**src/rtl/instr_mem_loader.sv**
```systemverilog
// Instruction-memory loader: packs a byte stream (MSB first) into 32-bit words,
// writes them to word addresses 0..len-1 and holds the CPU for the whole load.
module instr_mem_loader #(
   parameter int unsigned ADDR_W = 32,
   parameter int unsigned DEPTH  = 32
) (
   input  logic              i_clk,
   input  logic              i_rst_n,
   input  logic              i_start,
   input  logic [ADDR_W-1:0] i_len,
   input  logic              i_byte_valid,
   input  logic [7:0]        i_byte,
   output logic              o_byte_ready,
   output logic              o_wr_en,
   output logic [ADDR_W-1:0] o_wr_addr,
   output logic [31:0]       o_wr_data,
   output logic              o_cpu_hold,
   output logic              o_busy,
   output logic              o_done,
   output logic              o_err
);

   localparam int unsigned WORD_W = 32;
   localparam int unsigned BYTE_W = 8;
   localparam int unsigned BCNT_W = 2;

   typedef enum logic [1:0] {
      IDLE  = 2'd0,
      RECV  = 2'd1,
      WRITE = 2'd2,
      DONE  = 2'd3
   } state_e;

   state_e              state_q, state_d;
   logic [BCNT_W-1:0]   byte_cnt_q, byte_cnt_d;
   logic [ADDR_W-1:0]   word_cnt_q, word_cnt_d;
   logic [ADDR_W-1:0]   len_q, len_d;
   logic [WORD_W-1:0]   word_q, word_d;
   logic                err_q, err_d;

   logic                ready_q, ready_d;
   logic                wr_en_q, wr_en_d;
   logic [ADDR_W-1:0]   wr_addr_q, wr_addr_d;
   logic [WORD_W-1:0]   wr_data_q, wr_data_d;
   logic                hold_q, hold_d;
   logic                busy_q, busy_d;
   logic                done_q, done_d;

   logic                len_ok_c;
   logic                accept_c;
   logic [ADDR_W-1:0]   word_cnt_inc_c;

   assign len_ok_c       = (i_len != '0) && (i_len <= ADDR_W'(DEPTH));
   assign accept_c       = (state_q == RECV) && i_byte_valid;
   assign word_cnt_inc_c = word_cnt_q + ADDR_W'(1);

   // State and datapath registers
   always_ff @(posedge i_clk or negedge i_rst_n) begin
      if (!i_rst_n) begin
         state_q    <= IDLE;
         byte_cnt_q <= '0;
         word_cnt_q <= '0;
         len_q      <= '0;
         word_q     <= '0;
         err_q      <= 1'b0;
      end else begin
         state_q    <= state_d;
         byte_cnt_q <= byte_cnt_d;
         word_cnt_q <= word_cnt_d;
         len_q      <= len_d;
         word_q     <= word_d;
         err_q      <= err_d;
      end
   end

   // Next-state, counter and packing logic
   always_comb begin
      state_d    = state_q;
      byte_cnt_d = byte_cnt_q;
      word_cnt_d = word_cnt_q;
      len_d      = len_q;
      word_d     = word_q;
      err_d      = err_q;

      unique case (state_q)
         IDLE: begin
            if (i_start) begin
               if (len_ok_c) begin
                  len_d      = i_len;
                  byte_cnt_d = '0;
                  word_cnt_d = '0;
                  word_d     = '0;
                  err_d      = 1'b0;
                  state_d    = RECV;
               end else begin
                  err_d      = 1'b1;
               end
            end
         end
         RECV: begin
            if (accept_c) begin
               word_d = {word_q[WORD_W-BYTE_W-1:0], i_byte};
               if (byte_cnt_q == BCNT_W'(3)) begin
                  byte_cnt_d = '0;
                  state_d    = WRITE;
               end else begin
                  byte_cnt_d = byte_cnt_q + BCNT_W'(1);
               end
            end
         end
         WRITE: begin
            word_cnt_d = word_cnt_inc_c;
            state_d    = (word_cnt_inc_c == len_q) ? DONE : RECV;
         end
         DONE: begin
            state_d = IDLE;
         end
         default: begin
            state_d = IDLE;
         end
      endcase
   end

   // Outputs are registered copies of what the next state decodes to,
   // so each appears in the same cycle the state itself is entered.
   always_comb begin
      ready_d   = (state_d == RECV);
      wr_en_d   = (state_d == WRITE);
      wr_addr_d = (state_d == WRITE) ? word_cnt_q : '0;
      wr_data_d = (state_d == WRITE) ? word_d : '0;
      hold_d    = (state_d != IDLE);
      busy_d    = (state_d != IDLE);
      done_d    = (state_d == DONE);
   end

   always_ff @(posedge i_clk or negedge i_rst_n) begin
      if (!i_rst_n) begin
         ready_q   <= 1'b0;
         wr_en_q   <= 1'b0;
         wr_addr_q <= '0;
         wr_data_q <= '0;
         hold_q    <= 1'b0;
         busy_q    <= 1'b0;
         done_q    <= 1'b0;
      end else begin
         ready_q   <= ready_d;
         wr_en_q   <= wr_en_d;
         wr_addr_q <= wr_addr_d;
         wr_data_q <= wr_data_d;
         hold_q    <= hold_d;
         busy_q    <= busy_d;
         done_q    <= done_d;
      end
   end

   assign o_byte_ready = ready_q;
   assign o_wr_en      = wr_en_q;
   assign o_wr_addr    = wr_addr_q;
   assign o_wr_data    = wr_data_q;
   assign o_cpu_hold   = hold_q;
   assign o_busy       = busy_q;
   assign o_done       = done_q;
   assign o_err        = err_q;

endmodule

```
**config.mk**
```make
export PLATFORM = asap7
export DESIGN_NAME = instr_mem_loader
export DESIGN_NICKNAME = d
export VERILOG_FILES = /design/src/rtl/instr_mem_loader.sv
export SDC_FILE = /design/constraint.sdc
export NUM_CORES = 1
export LEC_CHECK = 0
export ABC_AREA = 1
export BUFFER_PORTS_ARGS = -buffer_cell BUFx2_ASAP7_75t_R
export CAP_MARGIN = 20
export CORE_UTILIZATION = 50
export CORNER = BC
export CTS_CLUSTER_DIAMETER = 40
export DETAILED_ROUTE_END_ITERATION = 16
export GPL_TIMING_DRIVEN = 0
export PLACE_DENSITY = 0.75
export SETUP_SLACK_MARGIN = 20.0
export SLEW_MARGIN = 20
export SYNTH_ARGS = -nofsm -noshare
export SYNTH_HDL_FRONTEND = slang
export SYNTH_SLANG_ARGS = --single-unit
```
**constraint.sdc**
```tcl
# times in ps, capacitances in fF
create_clock -name i_clk -period 320 [get_ports i_clk]
set_clock_uncertainty 15 [all_clocks]
set_input_delay 64 -clock i_clk [delete_from_list [all_inputs] [get_ports i_clk]]
set_output_delay 64 -clock i_clk [all_outputs]
set_load 5 [all_outputs]
```
### Yosys cells after proc, flatten, opt, wreduce, memory -nomap -nowiden

Index checks and enable logic that the tools add are counted.

| cells by class | value |
|---|---|
| add/sub/neg operators | 2 |
| order comparisons | 1 |
| equal/unequal tests | 11 |
| multiplexer cells | 21 |
| reduce and logical (&&, ||, !) cells | 11 |

Operators with widths:

| cell | count |
|---|---|
| $mux W32 | 7 |
| $pmux W32 S2 | 2 |
| $add A32 B1 Y32 const B | 1 |
| $eq A32 B32 Y1 | 1 |
| $le A32 B6 Y1 const B | 1 |
| $reduce_bool A32 Y1 | 1 |
| $mux W2 | 9 |
| $eq A2 B2 Y1 const B | 5 |
| $pmux W2 S4 | 1 |
| $ne A2 B2 Y1 const B | 3 |
| $reduce_and A3 Y1 | 2 |
| $reduce_bool A2 Y1 | 3 |
| $eq A2 B1 Y1 const B | 2 |
| $pmux W2 S2 | 1 |
| $reduce_and A4 Y1 | 1 |
| $add A2 B1 Y2 const B | 1 |
| $logic_and A1 B1 Y1 | 2 |
| $logic_not A2 Y1 | 1 |
| $reduce_and A2 Y1 | 1 |
| $mux W1 | 1 |

| word-level totals | value |
|---|---|
| flip-flop bits (word level) | 169 |

### Logic depth before layout (Yosys ltp)

Gate-level depths: netlist of the first run.

| logic depth | value |
|---|---|
| depth in word-level cells | 7 |
| gate-level depth with buffers | 16 |
| depth with buffers taken out | 15 |

### Worst setup path before layout of the first run

No wires, ideal clock.

| timing | value |
|---|---|
| path type | register to register |
| start point | register word_cnt_q[2] |
| end point | register busy_q, in the netlist o_busy |
| arrival | 264.9 ps |
| required time | 289.8 ps |
| path slack | 24.9 ps |
| stages on the path, launching flop included | 15 |
| buffers on the path | 0 |
| clock period less this slack | 295.1 ps |
| cell sequence | DFFASRHQNx1 NOR2x1 NAND2x2 NOR2x2 NAND2x2 INVx4 NAND2x2 NAND2x2 XOR2x2 NAND2x1 NOR2x1 NAND2x1 NOR2x1 AOI21x1 NAND2x1 |

| between the ends | value |
|---|---|
| longest elaborated chain between the ends | 5 |

Ends and longest elaborated chain:

| element | line | text |
|---|---|---|
| from (decl) | 36 | `logic [ADDR_W-1:0] word_cnt_q, word_cnt_d;` |
| from (signal assigned) | 69 | `word_cnt_q <= word_cnt_d;` |
| $add A32 B1 Y32 | 55 | `assign word_cnt_inc_c = word_cnt_q + ADDR_W'(1);` |
| $eq A32 B32 Y1 | 113 | `state_d = (word_cnt_inc_c == len_q) ? DONE : RECV;` |
| $mux W2 | 113 |  |
| $pmux W2 S4 | 85 | `unique case (state_q)` |
| $reduce_bool A2 Y1 | 132 | `busy_d = (state_d != IDLE);` |
| via busy_d | 46 | `logic busy_q, busy_d;` |
| to (signal assigned) | 151 | `busy_q <= busy_d;` |
| to (decl) | 46 |  |

The timed path passes the listed nets, and every way through them passes these cells.
A chain may end at the register's enable or synchronous reset.

### Final worst setup path of the first run

| timing | value |
|---|---|
| start point | register word_cnt_q[0] |
| end point | register ready_q, in the netlist o_byte_ready |

| between the ends | value |
|---|---|
| longest elaborated chain between the ends | 5 |

Ends and longest elaborated chain:

| element | line | text |
|---|---|---|
| $add A32 B1 Y32 | 55 |  |
| $eq A32 B32 Y1 | 113 |  |
| $mux W2 | 113 |  |
| $pmux W2 S4 | 85 |  |
| via state_d[1] | 34 | `state_e state_q, state_d;` |
| $eq A2 B1 Y1 | 127 | `ready_d = (state_d == RECV);` |
| via ready_d | 41 | `logic ready_q, ready_d;` |
| to (signal assigned) | 146 | `ready_q <= ready_d;` |
| to (decl) | 41 |  |

The timed path passes the listed nets, and every way through them passes these cells.

==> results of run 1 <==
## Yosys cell counts (2+ instances only)
cell type    number
AO21x1           49
XNOR2x2           5
NAND2x2          18
NAND3x1          27
OR2x2             5
BUFx2            38
XOR2x2           16
NAND2x1         110
OA22x2            7
INVx2             5
INVx1           196
NOR2x2           14
OA211x2           9
OAI22x1          11
OAI21x1          45
NOR3x1           10
OR4x1             2
AND5x1            5
XOR2x1            6
NAND3x2           2
AND2x2           74
NOR2x1          122
OA21x2           33
DFFASRHQNx1     169
AND3x1           13
AOI21x1          40
BUFx6f            2
AO22x1           11
AND4x1           10
## through the flow
stage                     power (mW)  cells  util, %
after floorplan                0.517   1231        -
after global placement         0.551   1468     57.9
after detailed placement       0.553   1470     58.1
after CTS                       1.25   1517     60.7
after global routing            1.27   1536     61.5
final                           1.24   1536     61.5
## registers in the layout, indices dropped and copies added (netlist names)
name	count
o_busy	1
o_byte_ready	1
o_wr_addr	32
o_wr_data	32
o_done	1
o_wr_en	1
word_cnt_q	32
len_q	32
byte_cnt_q	2
state_q	2
o_err	1
word_q	32
## cells by family (layout without fill, tap and decap cells)
kind of cell | Yosys count | after routing | synth area share (%)
other | 1 | 169 | 0.0301
AOI/OAI and AO/OA | 205 | 205 | 15.6
buffers and inverters | 244 | 425 | 8.49
and+or+nand+nor | 416 | 416 | 28.7
DFF | 169 | 169 | 44.0
xor gates and xnor gates | 28 | 28 | 3.16
## where the power goes
group	switching (mW)	internal (mW)	leakage (nW)
clock	0.340	0.361	4.62
sequential	0.000000963	0.470	17.7
combinational	0.0521	0.0194	74.1
## what timing repair did
item                                   4_1_cts  5_1_grt
pin swaps                                    9       16
endpoints found under the hold margin       45        7
gates resized for setup                      7       12
hold buffers                                 1        1
setup endpoints to repair                    4        4
setup buffers                               14       18
## cells in the final DEF (no fill, tap or decap), types with 27 or more instances in the layout
cell         count
AND2x2          74
AO21x1          49
AOI21x1         40
BUFx2          151
BUFx3           32
DFFASRHQNx1    169
INVx1          193
NAND2x1        107
NAND3x1         27
NOR2x1         113
OA21x2          33
OAI21x1         45
TIEHIx1        169
## area by class of cell
type / count / area, sq um / share of cell area [%]
Buffer: 42 / 3.40 / 1.94
Inverter: 202 / 9.00 / 5.14
Multi-Input combinational cell: 649 / 70.0 / 40.0
Sequential cell: 169 / 64.1 / 36.6
Tie cell: 169 / 7.39 / 4.22
Clock inverter: 13 / 1.90 / 1.08
Timing Repair Buffer: 149 / 12.0 / 6.84
Clock buffer: 19 / 3.78 / 2.16
Tap cell: 124 / 3.62 / 2.06
## per-layer routing
layer / vias up / wire, um / part of all wire (%) / GRT usage (%)
M7: - / 0 / 0 / 0
M6: 0 / 0 / 0 / 0
M5: 0 / 72 / 2.5 / 2.54
M4: 83 / 302 / 10 / 2.97
M3: 580 / 1440 / 49 / 19.5
M2: 5453 / 1090 / 38 / 23.3
M1: 3782 / - / - / -
## worst paths after layout
kind / from / endpoint / depth (start not counted)
worst min register to register: len_q[9] / len_q[9] / 1
max in group asynchronous: i_rst_n / o_wr_addr[15] / 5
min in group asynchronous: i_rst_n / o_wr_data[1] / 3
worst min-delay path: i_len[1] / len_q[1] / 3
worst max-delay path: word_cnt_q[0] / o_byte_ready / 15
worst max register to register: word_cnt_q[0] / o_byte_ready / 15
## worst reg2reg max path, delay by kind of cell (launching register included)
family / cells / stage delay [ps]
and+or+nand+nor: 10 / 142
DFF: 1 / 43
buffers and inverters: 2 / 39
AOI/OAI and AO/OA: 2 / 25
xor gates and xnor gates: 1 / 22
==> run summary, run 1 <==
worst-skew pair later-pin latency: 65 ps
antenna-violating nets left: 0
Filler cells: 1555
pwr dens: 7090 nW/um^2
ys async rst share: 100%
core area: 285 sq um
setup violators final: 0
HP Class: in2reg
hpwl dp: 2.20 mm
Root Buffer: BUFx4
Req. time, crit path: 354 ps
Setup crit start kind: flip-flop
TritonCTS Sinks: 169
CTS tree: done
CP Capture Type: flip-flop
top-area cell type share of the netlist area: 44.0%
area leader, netlist: DFFASRHQNx1
sequential-to-total area share from yosys stat: 44.0%
Max Freq: 3340 MHz
Worst Tran Pin Value: 111 ps
ordered list of cells on the worst path: BUFx12, NOR2x2, NAND2x2, NOR2x2, BUFx3, AOI21x1, NOR2x2, XOR2x1, NAND2x1, NOR2x1, NAND2x1, NOR2x2, NAND2x1, OAI21x1, NOR2x2
Final WS setup: 20.7 ps
Port Buf Inserts: 113
vias in the first global route: 8965
# rows: 62
leakage power: 96.4 nW
Starting DRT DRC Count: 190
design area: 175 sq um
RSZ-0062 raised after global routing: true
Synth Area per Inst: 0.137 sq um
worst reg-to-reg setup slack: 21 ps
global route overflow: 0
Tcrit/Tclk final: 93.5%
Worst path max stage delay: 43 ps
endpoints failing hold: 0
Buf/Inv on CP: 2
synth unique cells: 38
Via density: 6.44
Rel. slew slack: 65.4%
Synth Warn #: 1
proportion of layout cells with a drive suffix above 1: 30.5%
H-tree depth: 4
status: complete, no violations
Die W: 19.1 um
maxcap violations: 0
Starting Density: 51.1%
placer's final routability congestion estimate: 0.587
Crit Path Class: reg2reg
fin crit period: 299 ps
nets: 1443
setup TNS: 0 ps
cell seen most often among critical-path stages: NOR2x2
IO Pins: 114
main area contributors after synthesis: DFFASRHQNx1, NOR2x1, NAND2x1
max-slew violations: 0
Mapped Area: 146 sq um
Post-Route WL: 2.90 mm
die area: 363 sq um
CTS buffer count: 17
Placed Instance Area: 165 sq um
Area Overhead vs Synth: 20.3%
via count: 9898
Vert. Die Dim: 19.1 um
first-pass GRT wire length: 4.50 mm
drt drc: 0
cell count after synthesis: 1063
DRT Pass-1 Iters: 4
DP Worst Slack: -12.7 ps
CP max stage cell: DFFASRHQNx1
Synth Flop Type: DFFASRHQNx1
Critical Path AT: 334 ps
Worst-path clk slew: 14 ps
Antenna diodes: 0
hold slack: 9.29 ps
Wirelength per Cell: 1.89 um
critical path fanouts, max: 6
largest net degree at the start of global routing: 62
Yosys reg bits: 169
cell family with most CP delay: simple AND/OR/NAND/NOR gates
maximum clock path buffer count: 2
Total GRT Usage: 9.82%
Peak VDD IR: 3.94 mV
No activity file was read; power rests on OpenSTA's default activity.
==> inputs of run 2 (changes only) <==
CORE_UTILIZATION = 60   (was 50)
PLACE_DENSITY = 0.86   (was 0.75)
==> run 2 against run 1 <==
Core utilization is 12 points higher. Combinational power up 3%. Sequential cell count did not move. Power grew 2.0%. First-iteration DRC count increased by 2.6%. Global-route usage is 2.0 points higher. Fmax is 1.2% lower. Wire length grew 0.76%. Count of clock-buffer cells in the layout is the same. Register-to-register slack lost 4 ps. Design area up 0.22%. Critical path type unchanged.
==> run summary, run 2 (synthesis gave the netlist of run 1 again) <==
status: complete, no violations
RSZ-0062 raised after global routing: true
Final Power: 1.27 mW (+2.0%)
proportion of layout cells with a drive suffix above 1: 30.1% (-0.42 points)
TritonCTS Sinks: 169 (unchanged)
H-tree depth: 4 (unchanged)
Rel. slew slack: 61.7% (-3.7 points)
CP Capture Type: flip-flop
Max Freq: 3300 MHz (-1.2%)
core area: 239 sq um (-16%)
via count: 10053 (+1.6%)
Finished Layout Cells: 1526 (-0.65%)
Req. time, crit path: 354 ps (about the same)
maximum clock path buffer count: 2 (unchanged)
most frequent cells in the layout: INVx1, DFFASRHQNx1, TIEHIx1
Via density: 6.59 (+2.2%)
vias in the first global route: 9315 (+3.9%)
placer's final routability congestion estimate: 0.605 (+2.9%)
setup TNS: 0 ps (unchanged)
Crit Path Class: reg2reg
max-slew violations: 0 (unchanged)
Worst Tran Pin Value: 123 ps (+11.8 ps)
antenna-violating nets left: 0 (unchanged)
Tcrit/Tclk final: 94.7% (+1.2 points)
leakage power: 97.5 nW (+1.2%)
Starting DRT DRC Count: 195 (+2.6%)
Final WS setup: 16.9 ps (-3.78 ps)
Worst-path clk slew: 15 ps (about the same)
Die W: 17.6 um (-7.8%)
Root Buffer: BUFx4
largest net degree at the start of global routing: 63 (+1.6%)
DP Worst Slack: -11.1 ps (+1.62 ps)
drt drc: 0 (unchanged)
global route overflow: 0 (unchanged)
Filler cells: 1090 (-30%)
CTS tree: done
pwr dens: 7220 nW/um^2 (+1.8%)
most common cell after layout, fill and taps aside: INVx1
CTS buffer count: 17 (unchanged)
Setup crit start kind: flip-flop
Port Buf Inserts: 113 (unchanged)
Critical Path AT: 337 ps (+4 ps)
Antenna diodes: 0 (unchanged)
fin crit period: 303 ps (+3.78 ps)
Starting Density: 61.0% (+9.9 points)
critical path fanouts, max: 6 (unchanged)
worst-skew pair later-pin latency: 68 ps (+3 ps)
# rows: 57 (-8.1%)
die area: 309 sq um (-15%)
first-pass GRT wire length: 4.63 mm (+2.7%)
maxcap violations: 0 (unchanged)
Total GRT Usage: 11.8% (+2.0 points)
Peak VDD IR: 4.07 mV (+3.2%)
Area Overhead vs Synth: 20.6%
Post-Route WL: 2.92 mm (+0.76%)
Vert. Die Dim: 17.6 um (-7.8%)
DRT Pass-1 Iters: 4 (unchanged)
Placed Cells incl. Taps: 1461 (-0.61%)
IO Pins: 114 (unchanged)
final core occ: 73.6% (+12 points)
design area: 176 sq um (+0.22%)
HP Class: in2reg
endpoints failing hold: 0 (unchanged)
hpwl dp: 2.20 mm (about the same)
nets: 1443 (unchanged)
Wirelength per Cell: 1.92 um (+1.4%)
hold slack: 8.21 ps (-1.07 ps)
setup violators final: 0 (unchanged)
Placed Instance Area: 165 sq um (about the same)
==> run 2: critical path: stages, from the launching register on <==
cell	delay, ps
DFFASRHQNx1	43
BUFx12	20
NOR2x2	16
NAND2x2	25
BUFx6f	18
NOR2x2	10
NAND2x2	19
NOR2x2	13
NAND2x2	15
NAND2x2	11
XOR2x1	20
NAND2x1	13
NOR2x1	10
NAND2x1	12
OAI21x1	13
NOR2x2	9
==> run 2: cell type report <==
cell class,count,area [sq um],share of cell area (%)
Multi-Input combinational cell,649,69.7,39.7
Buffer,42,3.40,1.94
Sequential cell,169,64.1,36.5
Tie cell,169,7.39,4.21
Clock buffer,19,3.83,2.18
Inverter,202,8.97,5.11
Timing Repair Buffer,149,12.4,7.05
Tap cell,114,3.32,1.89
Clock inverter,13,2.45,1.40
==> run 2: worst paths after layout <==
path | from | endpoint | slack [ps] | cells after the start
hold reg to reg | len_q[9] | len_q[9] | 29 | 1
hold / removal | i_start | o_err | 8 | 3
max in group asynchronous | i_rst_n | word_cnt_q[12] | 202 | 4
setup / recovery | word_cnt_q[0] | o_byte_ready | 17 | 15
setup reg to reg | word_cnt_q[0] | o_byte_ready | 17 | 15
min in group asynchronous | i_rst_n | word_q[7] | 10 | 3
==> run 2: power by group <==
| group | leakage (nW) | switching, mW | internal [mW] |
|---|---|---|---|
| registers | 17.7 | 0.000000960 | 0.470 |
| logic | 75.0 | 0.0526 | 0.0208 |
| clock network | 4.84 | 0.350 | 0.373 |
| total | 97.5 | 0.403 | 0.864 |
==> run 2: timing repair <==
item	in CTS	in global routing
gates resized for setup	10	4
endpoints found under the setup margin	4	4
hold buffers	2	0
pin swaps	17	8
setup buffers	18	13
endpoints found under the hold margin	9	0
==> run 2: per-layer routing <==
metal / routed length [um] / vias up / global-route usage, %
M7: 0 / - / 0
M6: 0 / 0 / 0
M5: 82 / 3 / 2.74
M4: 370 / 96 / 3.25
M3: 1490 / 758 / 24.4
M2: 984 / 5412 / 27.6
M1: - / 3784 / -
==> inputs of run 3 (changes only) <==
CELL_PAD_IN_SITES_DETAIL_PLACEMENT = 0   (was default)
CELL_PAD_IN_SITES_GLOBAL_PLACEMENT = 1   (was default)
CORE_UTILIZATION = 48   (was 60)
==> run 3 against run 2 <==
Critical path type unchanged. Critical path depth down 1. Clock power fell by 2.8%. Setup slack improved by 5.4 ps. Count of clock-buffer cells in the layout unchanged. Sequential cell count unchanged. Sequential share of layout area grew 0.079 points. Register-to-register slack improved by 5 ps. Hold slack better by 1.6 ps. First-iteration DRC count down 4.6%. Power down 1.7%. Core utilization decreased by 15 points.
==> run summary, run 3 (synthesis gave the netlist of run 1 again) <==
status: complete, no violations
worst reg-to-reg setup slack: 22 ps (+5 ps)
r2r startpoint: word_cnt_q[3]
Total GRT Usage: 9.59% (-2.2 points)
antenna-violating nets left: 0 (unchanged)
Die W: 19.4 um (+10%)
Req. time, crit path: 354 ps (about the same)
max-slew violations: 0 (unchanged)
Starting DRT DRC Count: 186 (-4.6%)
CTS buffer count: 17 (unchanged)
cell family with most CP delay: simple AND/OR/NAND/NOR gates
global route overflow: 0 (unchanged)
Max Freq: 3360 MHz (+1.8%)
via count: 9873 (-1.8%)
most common cell after layout, fill and taps aside: INVx1
CP Capture Type: flip-flop
critical path fanouts, max: 5 (-1)
Worst path max stage delay: 57 ps (+14 ps)
Buf/Inv on CP: 1 (-1)
CTS tree: done
core area: 300 sq um (+26%)
ordered list of cells on the worst path: NOR2x2, NAND2x2, BUFx4f, NOR2x2, NAND2x2, NOR2x2, NAND2x2, NAND2x2, XOR2x1, NAND2x1, NOR2x1, NAND2x1, OAI21x1, NOR2x2
Via density: 6.41 (-2.7%)
Worst-path clk slew: 15 ps (about the same)
setup violators final: 0 (unchanged)
Final Power: 1.25 mW (-1.7%)
Critical Path AT: 331 ps (-6 ps)
Antenna diodes: 0 (unchanged)
Setup crit start kind: flip-flop
most frequent cells in the layout: INVx1, DFFASRHQNx1, TIEHIx1
Worst Tran Pin Value: 139 ps (+16.4 ps)
Port Buf Inserts: 113 (unchanged)
Final WS setup: 22.3 ps (+5.40 ps)
Post-Route WL: 2.94 mm (+0.51%)
RSZ-0062 raised after global routing: true
drt drc: 0 (unchanged)
proportion of layout cells with a drive suffix above 1: 30.3% (+0.21 points)
first-pass GRT wire length: 4.58 mm (-1.0%)
nets: 1443 (unchanged)
H-tree depth: 4 (unchanged)
register area: 64.1 sq um (unchanged)
maxcap violations: 0 (unchanged)
design area: 175 sq um (-0.22%)
M3 wire length: 1.43 mm (-3.8%)
Starting Density: 48.6% (-12 points)
HP Class: in2async
worst-skew pair later-pin latency: 68 ps (about the same)
pwr dens: 7110 nW/um^2 (-1.5%)
# rows: 64 (+12%)
Crit Path Class: reg2reg
critical path capture point: o_byte_ready
leakage power: 96.8 nW (-0.77%)
Area Overhead vs Synth: 20.3%
Tcrit/Tclk final: 93.0% (-1.7 points)
Peak VDD IR: 3.97 mV (-2.3%)
setup TNS: 0 ps (unchanged)
vias in the first global route: 8849 (-5.0%)
Wirelength per Cell: 1.91 um (-0.40%)
DRT Pass-1 Iters: 4 (unchanged)
Placed Instance Area: 166 sq um (about the same)
largest net degree at the start of global routing: 69 (+9.5%)
die area: 377 sq um (+22%)
Vert. Die Dim: 19.4 um (+10%)
Filler cells: 1669 (+53%)
fin crit period: 298 ps (-5.40 ps)
CP max stage cell: DFFASRHQNx1
DP Worst Slack: -12.8 ps (-1.73 ps)
hpwl dp: 2.23 mm (+1.3%)
FF-to-FF End: o_byte_ready
maximum clock path buffer count: 2 (unchanged)
Rel. slew slack: 56.6% (-5.1 points)
Root Buffer: BUFx4
endpoints failing hold: 0 (unchanged)
wire length on M2: 1.16 mm (+18%)
IO Pins: 114 (unchanged)
Multi-input gate area: 69.8 sq um (+0.15%)
M4 routed WL: 271 um (-27%)
worst setup path start: word_cnt_q[3]
TritonCTS Sinks: 169 (unchanged)
Worst R2R Path Depth: 14 (-1)
hold slack: 9.85 ps (+1.64 ps)
Stages on worst setup path: 14 (-1)
placer's final routability congestion estimate: 0.582 (-3.8%)
-- run 3: report_power, final --
group          internal [mW]  switching (mW)  total [mW]
clock                  0.361           0.342       0.703
combinational         0.0195          0.0522      0.0718
sequential             0.470     0.000000954       0.470
total                  0.851           0.395        1.25
-- run 3: worst min-delay path by stage --
stage / to / slack [ps]
6_report: o_wr_addr[14] / 10
5_1_grt: len_q[1] / 7
4_1_cts: o_wr_addr[14] / 2
3_5_place_dp: len_q[9] / 29
3_3_place_gp: len_q[9] / 28
2_1_floorplan: len_q[9] / 27
-- run 3: routing by layer --
layer | part of all wire, % | global-route usage, %
M2 | 39 | 23.2
M6 | 0 | 0
M4 | 9.2 | 2.87
M5 | 2.6 | 2.30
M7 | 0 | 0
M3 | 49 | 18.7
-- run 3: timing repair --
item                                   4_1_cts  5_1_grt
endpoints found under the hold margin       41        4
hold buffers                                 1        1
gates cloned                                 0        0
resized for setup                           11        8
pin swaps                                   10       17
setup buffers                               14       18
setup endpoints to repair                    4        4
-- run 3: layout make-up --
class                           instances  share of cell area, %
Buffer                                 42                   1.94
Tap cell                              128                   2.13
Tie cell                              169                   4.22
Sequential cell                       169                   36.6
Clock inverter                         13                   1.10
Multi-Input combinational cell        649                   39.9
Clock buffer                           19                   2.16
Timing Repair Buffer                  149                   6.89
Inverter                              202                   5.12
-- run 3: metrics by stage --
step,std cells,utilization (%)
after CTS,1521,57.8
after global placement,1472,55.0
after detailed placement,1474,55.3
after floorplan,1231,-
after global routing,1540,58.5
final,1540,58.5
-- run 3: tightest hold or removal path, stage by stage --
cell and delay [ps]:
BUFx2 10, BUFx2 12, BUFx5 24
